[config.mk]
export PLATFORM = ihp-sg13g2
export DESIGN_NAME = uart_rx_buffered
export DESIGN_NICKNAME = d
export VERILOG_FILES = /design/src/rtl/uart_rx_buffered.sv
export SDC_FILE = /design/constraint.sdc
export NUM_CORES = 1
export LEC_CHECK = 0
export CORE_MARGIN = 20
export CORE_UTILIZATION = 60
export CTS_CLUSTER_DIAMETER = 150
export CTS_CLUSTER_SIZE = 6
export DETAILED_ROUTE_END_ITERATION = 7
export DONT_BUFFER_PORTS = 1
export HOLD_SLACK_MARGIN = 0.15
export PLACE_DENSITY = 0.79
export SLEW_MARGIN = 20
export SYNTH_ARGS = -nofsm -noshare
export SYNTH_HDL_FRONTEND = slang
export SYNTH_SLANG_ARGS = --single-unit
export TNS_END_PERCENT = 30
[constraint.sdc]
create_clock -name i_Clock -period 1.5 [get_ports i_Clock]
set_input_delay 0.075 -clock i_Clock [delete_from_list [all_inputs] [get_ports i_Clock]]
set_output_delay 0.075 -clock i_Clock [all_outputs]
set_load 0.03 [all_outputs]
[src/rtl/uart_rx_buffered.sv]
// rtl/uart_rx_buffered.sv - UART receiver with one-byte holding register and error strobes.
// Optional even-parity bit enabled by defining UART_RX_PARITY_EN.
module uart_rx_buffered #(
    parameter int CLKS_PER_BIT = 868
) (
    input  logic       i_Clock,
    input  logic       i_Reset,
    input  logic       i_RX_Serial,
    input  logic       i_RX_Ready,
    output logic       o_RX_Valid,
    output logic [7:0] o_RX_Byte,
    output logic       o_RX_Active,
    output logic       o_Frame_Err,
    output logic       o_Overrun,
    output logic       o_Parity_Err
);

    localparam logic [15:0] HALF_BIT = 16'((CLKS_PER_BIT - 1) / 2);
    localparam logic [15:0] LAST_CLK = 16'(CLKS_PER_BIT - 1);

    typedef enum logic [2:0] {
        IDLE,
        START,
        DATA,
        PARITY,
        STOP
    } state_t;

    state_t      state, state_next;
    logic        sync_1, sync_2;
    logic [15:0] count, count_next;
    logic [2:0]  bit_idx, bit_idx_next;
    logic [7:0]  shift, shift_next;
    logic        complete;
    logic        frame_err;
`ifdef UART_RX_PARITY_EN
    logic        par_bit, par_bit_next;
    logic        parity_err;
`endif

    assign o_RX_Active = (state != IDLE);

    always_comb begin
        state_next   = state;
        count_next   = count;
        bit_idx_next = bit_idx;
        shift_next   = shift;
        complete     = 1'b0;
        frame_err    = 1'b0;
`ifdef UART_RX_PARITY_EN
        par_bit_next = par_bit;
        parity_err   = 1'b0;
`endif
        case (state)
            IDLE: begin
                count_next   = 16'd0;
                bit_idx_next = 3'd0;
                if (!sync_2) begin
                    state_next = START;
                end
            end
            START: begin
                if (count == HALF_BIT) begin
                    count_next = 16'd0;
                    // A line that is high again at mid-start was only a glitch
                    state_next = sync_2 ? IDLE : DATA;
                end else begin
                    count_next = count + 16'd1;
                end
            end
            DATA: begin
                if (count == LAST_CLK) begin
                    count_next   = 16'd0;
                    shift_next   = {sync_2, shift[7:1]};
                    bit_idx_next = bit_idx + 3'd1;
                    if (bit_idx == 3'd7) begin
`ifdef UART_RX_PARITY_EN
                        state_next = PARITY;
`else
                        state_next = STOP;
`endif
                    end
                end else begin
                    count_next = count + 16'd1;
                end
            end
            PARITY: begin
`ifdef UART_RX_PARITY_EN
                if (count == LAST_CLK) begin
                    count_next   = 16'd0;
                    par_bit_next = sync_2;
                    state_next   = STOP;
                end else begin
                    count_next = count + 16'd1;
                end
`else
                state_next = IDLE;
`endif
            end
            STOP: begin
                if (count == LAST_CLK) begin
                    count_next = 16'd0;
                    // Leave immediately so a start bit half a bit later is still seen
                    state_next = IDLE;
                    if (!sync_2) begin
                        frame_err = 1'b1;
`ifdef UART_RX_PARITY_EN
                    end else if ((^shift) != par_bit) begin
                        parity_err = 1'b1;
`endif
                    end else begin
                        complete = 1'b1;
                    end
                end else begin
                    count_next = count + 16'd1;
                end
            end
            default: state_next = IDLE;
        endcase
    end

    always_ff @(posedge i_Clock) begin
        if (i_Reset) begin
            sync_1      <= 1'b1;
            sync_2      <= 1'b1;
            state       <= IDLE;
            count       <= 16'd0;
            bit_idx     <= 3'd0;
            shift       <= 8'h00;
            o_RX_Valid  <= 1'b0;
            o_RX_Byte   <= 8'h00;
            o_Frame_Err <= 1'b0;
            o_Overrun   <= 1'b0;
        end else begin
            sync_1      <= i_RX_Serial;
            sync_2      <= sync_1;
            state       <= state_next;
            count       <= count_next;
            bit_idx     <= bit_idx_next;
            shift       <= shift_next;
            o_Frame_Err <= frame_err;
            o_Overrun   <= complete && o_RX_Valid && !i_RX_Ready;
            // A handshake in the completion cycle frees the register for the new byte
            if (complete && (!o_RX_Valid || i_RX_Ready)) begin
                o_RX_Byte  <= shift;
                o_RX_Valid <= 1'b1;
            end else if (o_RX_Valid && i_RX_Ready) begin
                o_RX_Valid <= 1'b0;
            end
        end
    end

`ifdef UART_RX_PARITY_EN
    always_ff @(posedge i_Clock) begin
        if (i_Reset) begin
            par_bit      <= 1'b0;
            o_Parity_Err <= 1'b0;
        end else begin
            par_bit      <= par_bit_next;
            o_Parity_Err <= parity_err;
        end
    end
`else
    assign o_Parity_Err = 1'b0;
`endif

endmodule
=== Word-level counts from Yosys, hierarchy flattened ===
Index checks and enable logic that the tools add are counted.

* $add $sub $neg: 2
* Muxes and demuxes: 18
* Equal/unequal tests: 11
* Bitwise logic cells: 2
* Reduce and logical (&&, ||, !) cells: 17

{| class="wikitable"
|+ Operator list
! cell !! count
|-
| 16-bit case mux with 3 select lines || 1
|-
| 16-bit 2-to-1 mux || 2
|-
| 3-bit 2-to-1 mux || 6
|-
| 16-bit by 1-bit adder with 16-bit output, second input constant || 1
|-
| 16-bit by 10-bit == test with 1-bit output, second input constant || 1
|-
| 16-bit by 9-bit == test with 1-bit output, second input constant || 1
|-
| 3-bit case mux with 4 select lines || 1
|-
| 2-bit != test, second input constant || 5
|-
| 3-bit == test, second input constant || 2
|-
| 1-bit 2-to-1 mux || 6
|-
| 3-bit case mux with 2 select lines || 1
|-
| 3-bit nonzero test || 2
|-
| 5-bit AND reduction || 1
|-
| 1-bit logical AND || 4
|-
| 2-bit AND reduction || 2
|-
| 2-bit nonzero test || 2
|-
| 3-bit by 1-bit adder with 3-bit output, second input constant || 1
|-
| 3-bit by 1-bit == test with 1-bit output, second input constant || 1
|-
| 3-bit by 2-bit == test with 1-bit output, second input constant || 1
|-
| 3-bit logical NOT || 1
|-
| 3-bit OR reduction || 1
|-
| 1-bit logical NOT || 2
|-
| 2-bit 2-to-1 mux || 1
|-
| 1-bit inverter || 2
|-
| other kinds (2) || 2
|}

* Input bits: 4
* Word-level logic and storage cells: 60
* Output and inout bits: 13
* Register bits: 43

=== Logic depth before layout (Yosys ltp) ===
Gate-level depths: netlist of the first run.

* Depth in word-level cells: 5
* Gate-level depth with buffers: 8
* Depth with buffers taken out: 5

=== Worst setup path before layout of the first run ===
Ideal clock, no wire load.

* Path type: register -> register
* Start point: register count[2]
* End point: register o_RX_Byte[1]
* Arrival: 1.053 ns
* Required time: 1.374 ns
* Library setup time: 0.126 ns
* Path slack: 0.321 ns
* Clock period less this slack: 1.179 ns
* Buffers on the path: 3
* Stages on the path, launching flop included: 9
* Path through: dfrbpq_1 > nor4_1 > and2_1 > buf_2 > and4_1 > buf_2 > buf_4 > nand2b_1 > a21oi_1

* Word-level cells in the longest chain between the ends: 4

{| class="wikitable"
|+ Ends and longest elaborated chain
! what !! RTL line !! text
|-
| start, declared || 31 || <nowiki>logic [15:0] count, count_next;</nowiki>
|-
| start signal, assigned || 138 || <nowiki>count <= count_next;</nowiki>
|-
| 16-bit by 10-bit == test with 1-bit output || 101 || <nowiki>if (count == LAST_CLK) begin</nowiki>
|-
| 1-bit 2-to-1 mux || 101 ||
|-
| 1-bit 2-to-1 mux || 54 || <nowiki>case (state)</nowiki>
|-
| 1-bit logical AND || 144 || <nowiki>if (complete && (!o_RX_Valid || i_RX_Ready)) begin</nowiki>
|-
| end signal, assigned || 145 || <nowiki>o_RX_Byte <= shift;</nowiki>
|-
| end, declared || 11 || <nowiki>output logic [7:0] o_RX_Byte,</nowiki>
|}

Every way passes these cells.
A chain may end at the register's enable or synchronous reset.

=== Final worst setup path of the first run ===
* Start point: register count[10]
* End point: register o_RX_Valid

* Word-level cells in the longest chain between the ends: 5
* Elaborated cells between the ends (all ways): 6
* Classes of those cells: eq/ne (1); mux (3); reduce/logical (2)

{| class="wikitable"
|+ Ends and longest elaborated chain
! what !! RTL line !! text
|-
| 16-bit by 10-bit == test with 1-bit output * || 101 ||
|-
| 1-bit 2-to-1 mux * || 101 ||
|-
| 1-bit 2-to-1 mux * || 54 ||
|-
| 1-bit logical AND * || 144 ||
|-
| 1-bit 2-to-1 mux / 2-bit nonzero test (equally long branches) || n/a ||
|-
| end signal, assigned || 130 || <nowiki>o_RX_Valid <= 1'b0;</nowiki>
|-
| end signal, assigned || 146 || <nowiki>o_RX_Valid <= 1'b1;</nowiki>
|-
| end signal, assigned || 148 || <nowiki>o_RX_Valid <= 1'b0;</nowiki>
|-
| end, declared || 10 || <nowiki>output logic o_RX_Valid,</nowiki>
|}

Mark *: on every way between the ends. The rest lies on a longest branch, timed or not.

==> results of run 1 <==
-- cells in the final DEF (no fill, tap or decap), types with 5 or more instances in the layout --
cell type | netlist | final
nand2b_1 | 23 | 23
nand2_1 | 29 | 28
xnor2_1 | 9 | 9
nor3_1 | 9 | 9
inv_1 | 5 | 10
tiehi | 1 | 43
nor4_1 | 7 | 7
a21oi_1 | 27 | 27
nand3_1 | 7 | 7
buf_1 | 5 | 19
dfrbpq_1 | 43 | 43
xor2_1 | 5 | 5
a21o_1 | 6 | 6
and2_1 | 6 | 6
nand4_1 | 6 | 6
buf_4 | 2 | 9
nor2_1 | 18 | 18
-- where the power goes --
part	switching [W]	internal, W	total, W
combinational	0.0000393	0.0000185	0.0000579
sequential	0.00000427	0.00155	0.00155
clock	0.000251	0.000230	0.000482
-- per-layer routing --
layer,up-vias,GRT usage,wire length [µm]
Metal5,-,0,7
Metal2,749,0.1405,3080
Metal1,930,-,-
Metal3,37,0.09624,2661
Metal4,2,0,183
-- area by class of cell --
type                    count  area share
clock buffers               9     0.02850
clock inverters             5    0.005938
inverters                   5    0.005938
multi-input cells         175      0.3789
flip-flops and latches     43      0.4596
tie cells                  44     0.06968
repair buffers             25     0.05146
-- flip-flops by register name, summed over array words and instances, names as in the netlist --
signal	count
o_RX_Valid	1
o_RX_Byte	8
sync_1	1
o_Overrun	1
shift	8
o_Frame_Err	1
sync_2	1
bit_idx	3
state	3
count	16
-- metrics by stage --
step	utilization	power [W]	hold slack, ns	cells	TNS, ns
finish	0.7429	0.002092	0.2887	306	0
global placement	0.6965	0.001612	0.1437	280	0
floorplan	-	0.001612	0.1802	281	0
CTS	0.7326	0.002103	0.2935	298	0
global route	0.7429	0.002167	0.2847	306	-0.01598
detailed placement	0.6965	0.001611	0.1440	280	0
-- worst paths after layout --
| check | start | to | slack, ns | depth (start not counted) |
|---|---|---|---|---|
| worst max-delay path | count[10]$_SDFFE_PP0P_ | o_RX_Valid$_SDFFE_PP0P_ | 0.08 | 6 |
| worst min-delay path | sync_1$_SDFF_PP1_ | sync_2$_SDFF_PP1_ | 0.29 | 1 |
| worst max register to register | count[10]$_SDFFE_PP0P_ | o_RX_Valid$_SDFFE_PP0P_ | 0.08 | 6 |
| worst min register to register | sync_1$_SDFF_PP1_ | sync_2$_SDFF_PP1_ | 0.29 | 1 |
-- timing repair --
item	in CTS	in global routing
setup endpoints to repair	0	1
endpoints found under the hold margin	43	0
setup buffers	0	2
resized for setup	0	2
hold buffers	4	0
-- cell families (layout without fill, tap and decap cells) --
kind of cell,Yosys count,after routing
multiplexers,4,4
flip-flops,43,43
other,2,44
buffers and inverters,19,44
XOR/XNOR,14,14
AND/OR/NAND/NOR,121,121
AO/OA/AOI/OAI,36,36
-- critical path: cells and delay by family, from the launching register on --
kind / cells / cell delay (ns)
compound gates: 1 / 0.09
buf+inv: 1 / 0.38
flops: 1 / 0.22
simple gates: 4 / 0.61
==> flow_metrics.env, run 1 <==
export IMPL_outcome="completed"
export IMPL_synth_top_cell_area_share=0.5216
export IMPL_rows=20
export IMPL_drt_wl_total_um=5932
export IMPL_grt_pass1_vias=1674
export IMPL_synth_top_cells_by_count="dfrbpq_1, nand2_1, a21oi_1"
export IMPL_setup_slack_ns=0.08053
export IMPL_path_clk_slew_ns=0.05
export IMPL_ir_worst_vdd_uv=4128
export IMPL_synth_comb_area_leader="simple AND/OR/NAND/NOR gates"
export IMPL_register_area_um2=2107
export IMPL_period_minus_slack_ns=1.419
export IMPL_dr_pass1_iters=4
export IMPL_antenna_found_initial=0
export IMPL_max_slew_worst_pin_slew_ns=0.2848
export IMPL_tapCellCount=0
export IMPL_postRouteAntennaNets=0
export IMPL_drc=0
export IMPL_placed_area_um2=4297
export IMPL_drt_iter0_markers=126
export IMPL_grt_max_degree=37
export IMPL_clock_skew_ns=0.007157
export IMPL_coreArea_um2=6169
export IMPL_power_density_nw_per_um2=456.4
export IMPL_clock_path_buffers=2
export IMPL_num_vias=1718
export IMPL_hold_viol=0
export IMPL_critPathSlowestCell="dlygate4sd3_1"
export IMPL_yosysMostFrequentCell="dfrbpq_1"
export IMPL_drv_slew=0
export IMPL_clock_latency_ns=0.23
export IMPL_finalSetupViolations=0
export IMPL_antenna_cells=0
export IMPL_muxShareOfSynthArea=0.01797
export IMPL_max_freq_mhz=704.5
export IMPL_synthDistinctLibCells=34
export IMPL_cp_end_kind="flop"
export IMPL_slowest_delay_ns=0.38
export IMPL_yosys_top_cells_area="dfrbpq_1, a21oi_1, nand2_1"
export IMPL_synth_cells=239
export IMPL_fin_area_um2=4583
export IMPL_syn_avg_cell_area_um2=16.90
export IMPL_cts_tree="built"
export IMPL_place_gp_congestion=0.4631
export IMPL_critPathMaxFanout=5
export IMPL_pre_cts_ws_ns=0.1781
export IMPL_final_layout_size_suffix_gt1_frac=0.05229
export IMPL_die_area_um2=14900
export IMPL_synth_compound_area_frac=0.08804
export IMPL_fin_crit_sh=0.9463
export IMPL_worst_endpoint_required_ns=1.61
export IMPL_track_usage=0.05793
export IMPL_grt_pass1_wl_um=9489
export IMPL_multi_input_area_um2=1736
export IMPL_start_kind="flop"
export IMPL_synth_simple_area_share=0.2727
export IMPL_cts_inserted_buffers=9
export IMPL_die_h_um=122.0
export IMPL_synth_ff_type="dfrbpq_1"
export IMPL_fanout_violations=0
export IMPL_start_util=0.6547
export IMPL_cap_viol_max_count=0
export IMPL_cts_root_buffer="buf_4"
export IMPL_timing_slew_headroom=0.8864
export IMPL_cp_cell_sequence="nor4_1 > nand2_1 > nor2_1 > nand2_1 > a21oi_1 > dlygate4sd3_1"
export IMPL_synth_seq_cells=43
export IMPL_ys_seq_area_frac=0.5216
export IMPL_area_delta_synth_final_pct=13.48
export IMPL_leakagePower_nw=114.7
export IMPL_chipWidth_um=122.0
export IMPL_cts_sinks=43
export IMPL_io_pins=17
export IMPL_synth_area_leader_cell="dfrbpq_1"
export IMPL_cp_arrival_ns=1.53
export IMPL_post_synth_instance_area_um2=4039
export IMPL_cpMostUsedCell="nand2_1"
export IMPL_synth_xor_xnor_area_share=0.05031
export IMPL_crit_type="reg2reg"
export IMPL_overflow=0
export IMPL_yosysWarnings=1
export IMPL_fill_cells=294
export IMPL_min_path_type="reg2reg"
export IMPL_viasPerCell=5.614
export IMPL_nets=307
export IMPL_htree_levels=3
export IMPL_wl_per_cell_um=19.39
export IMPL_io_buffer_count=0
export IMPL_dpl_hpwl_um=4186
(Power assumes the default switching activity.)
==> run 2, diff against run 1 <==
--- a/config.mk
+++ b/config.mk
@@ -6,13 +6,14 @@
 export NUM_CORES = 1
 export LEC_CHECK = 0
 export CORE_MARGIN = 20
-export CORE_UTILIZATION = 60
+export CORE_UTILIZATION = 56
 export CTS_CLUSTER_DIAMETER = 150
 export CTS_CLUSTER_SIZE = 6
 export DETAILED_ROUTE_END_ITERATION = 7
 export DONT_BUFFER_PORTS = 1
 export HOLD_SLACK_MARGIN = 0.15
-export PLACE_DENSITY = 0.79
+export PLACE_DENSITY = 0.78
+export REMOVE_ABC_BUFFERS = 1
 export SLEW_MARGIN = 20
 export SYNTH_ARGS = -nofsm -noshare
 export SYNTH_HDL_FRONTEND = slang
==> constraint.sdc (replaced) <==
create_clock -name i_Clock -period 1.3 [get_ports i_Clock]
set_input_delay 0.065 -clock i_Clock [delete_from_list [all_inputs] [get_ports i_Clock]]
set_output_delay 0.065 -clock i_Clock [all_outputs]
set_load 0.03 [all_outputs]
==> flow_metrics.env, run 2 (synthesized netlist as in run 1, its figures left out) <==
export IMPL_crit_type="reg2reg"
export IMPL_cts_root_buffer="buf_4"
export IMPL_grt_setup_unrepaired="true"
export IMPL_critPathSlowestCell="or4_1"
export IMPL_antenna_found_initial=0
export IMPL_register_area_um2=2108
export IMPL_dp_cells=293
export IMPL_area_delta_synth_final_pct=16.35
export IMPL_die_area_um2=15610
export IMPL_num_vias=1739
export IMPL_finalNonFillerCells=318
export IMPL_clock_path_buffers=2
export IMPL_min_path_type="reg2reg"
export IMPL_chipWidth_um=124.9
export IMPL_cts_sinks=43
export IMPL_final_common_cell="tiehi"
export IMPL_ir_worst_vdd_uv=6918
export IMPL_leakagePower_nw=140.1
export IMPL_start_util=0.6023
export IMPL_power_density_nw_per_um2=516.6
export IMPL_place_gp_congestion=0.4779
export IMPL_path_delay_family="simple AND/OR/NAND/NOR gates"
export IMPL_fill_cells=339
export IMPL_finalSetupTns_ns=0
export IMPL_drv_slew=0
export IMPL_antenna_cells=0
export IMPL_cp_cell_sequence="nand2_1 > or4_1 > nor3_2 > buf_1 > mux2_1 > nor2_1"
export IMPL_hold_viol=0
export IMPL_p_total_w=0.002428
export IMPL_largestRegisters="count x16, o_RX_Byte x8, shift x8"
export IMPL_timing_slew_headroom=0.9147
export IMPL_htree_levels=3
export IMPL_fanout_violations=0
export IMPL_worst_endpoint_required_ns=1.40
export IMPL_viasPerCell=5.469
export IMPL_largest_reg_flops=16
export IMPL_cp_end_kind="flop"
export IMPL_grt_pass1_wl_um=9892
export IMPL_postRouteAntennaNets=0
export IMPL_drc=0
export IMPL_cts_inserted_buffers=9
export IMPL_clock_skew_ns=0.009281
export IMPL_whs_ns=0.2889
export IMPL_top_register="count"
export IMPL_clock_latency_ns=0.22
export IMPL_rows=21
export IMPL_max_freq_mhz=802.1
export IMPL_tapCellCount=0
export IMPL_grt_max_degree=37
export IMPL_cap_viol_max_count=0
export IMPL_track_usage=0.05555
export IMPL_dr_pass1_iters=4
export IMPL_wl_per_cell_um=19.32
export IMPL_crit_cells=6
export IMPL_coreArea_um2=6706
export IMPL_grt_pass1_vias=1729
export IMPL_whs_path_depth=1
export IMPL_outcome="completed"
export IMPL_path_clk_slew_ns=0.05
export IMPL_overflow=0
export IMPL_critPathMaxFanout=5
export IMPL_io_buffer_count=0
export IMPL_final_layout_size_suffix_gt1_frac=0.07862
export IMPL_nets=319
export IMPL_die_h_um=124.9
export IMPL_mostFrequentLayoutCells="tiehi, dfrbpq_1, nand2_1"
export IMPL_cts_tree="built"
export IMPL_max_slew_worst_pin_slew_ns=0.2139
export IMPL_start_kind="flop"
export IMPL_io_pins=17
export IMPL_dpl_hpwl_um=4315
export IMPL_reg2reg_depth=6
export IMPL_multi_input_area_um2=1773
export IMPL_fin_crit_sh=0.9590
export IMPL_drt_wl_total_um=6144
export IMPL_period_minus_slack_ns=1.247
export IMPL_slowest_delay_ns=0.28
export IMPL_crit_buf_inv=1
export IMPL_drt_iter0_markers=84
export IMPL_finalSetupViolations=0
export IMPL_cp_arrival_ns=1.35
-- run 2: cell count changes in the layout (fill, tap and decap cells not counted), sizes merged --
| cell | before | now |
|---|---|---|
| buf | 30 | 43 |
| dlygate4sd3 | 4 | 3 |
-- run 2: per-stage QoR --
stage | utilization | setup WS, ns | cell area [µm²]
after floorplan | - | 0.05512 | 4186
after global placement | 0.6542 | 0.06220 | 4387
after detailed placement | 0.6542 | 0.04460 | 4387
after CTS | 0.6851 | 0.0001910 | 4594
after global routing | 0.7008 | -0.02345 | 4699
final | 0.7008 | 0.05328 | 4699
-- run 2: repair_timing --
item,4_1_cts,5_1_grt
setup buffers,0,2
gates resized for setup,0,8
endpoints found under the setup margin,0,19
hold buffers,3,0
endpoints found under the hold margin,43,0
-- run 2: final timing paths --
kind,start,to,slack [ns]
setup / recovery,count[1]$_SDFFE_PP0P_,bit_idx[0]$_SDFFE_PP0P_,0.05
setup reg to reg,count[1]$_SDFFE_PP0P_,bit_idx[0]$_SDFFE_PP0P_,0.05
hold / removal,sync_1$_SDFF_PP1_,sync_2$_SDFF_PP1_,0.29
hold reg to reg,sync_1$_SDFF_PP1_,sync_2$_SDFF_PP1_,0.29
-- run 2: per-layer routing --
metal	global-route usage	routed length, µm
Metal2	0.1401	3250
Metal3	0.08846	2739
Metal4	0	154
Metal5	0	0
-- run 2: area by class of cell --
cell class / count / area share
timing repair buffer: 37 / 0.06680
clock buffer: 9 / 0.02780
tie: 44 / 0.06795
multi-input combinational: 175 / 0.3772
clock inverter: 5 / 0.005792
sequential: 43 / 0.4486
inverter: 5 / 0.005792
-- run 2: power breakdown --
part	total, W	switching [W]	internal (W)
Combinational	0.0000712	0.0000478	0.0000233
Sequential	0.00179	0.00000337	0.00179
Clock	0.000568	0.000301	0.000266
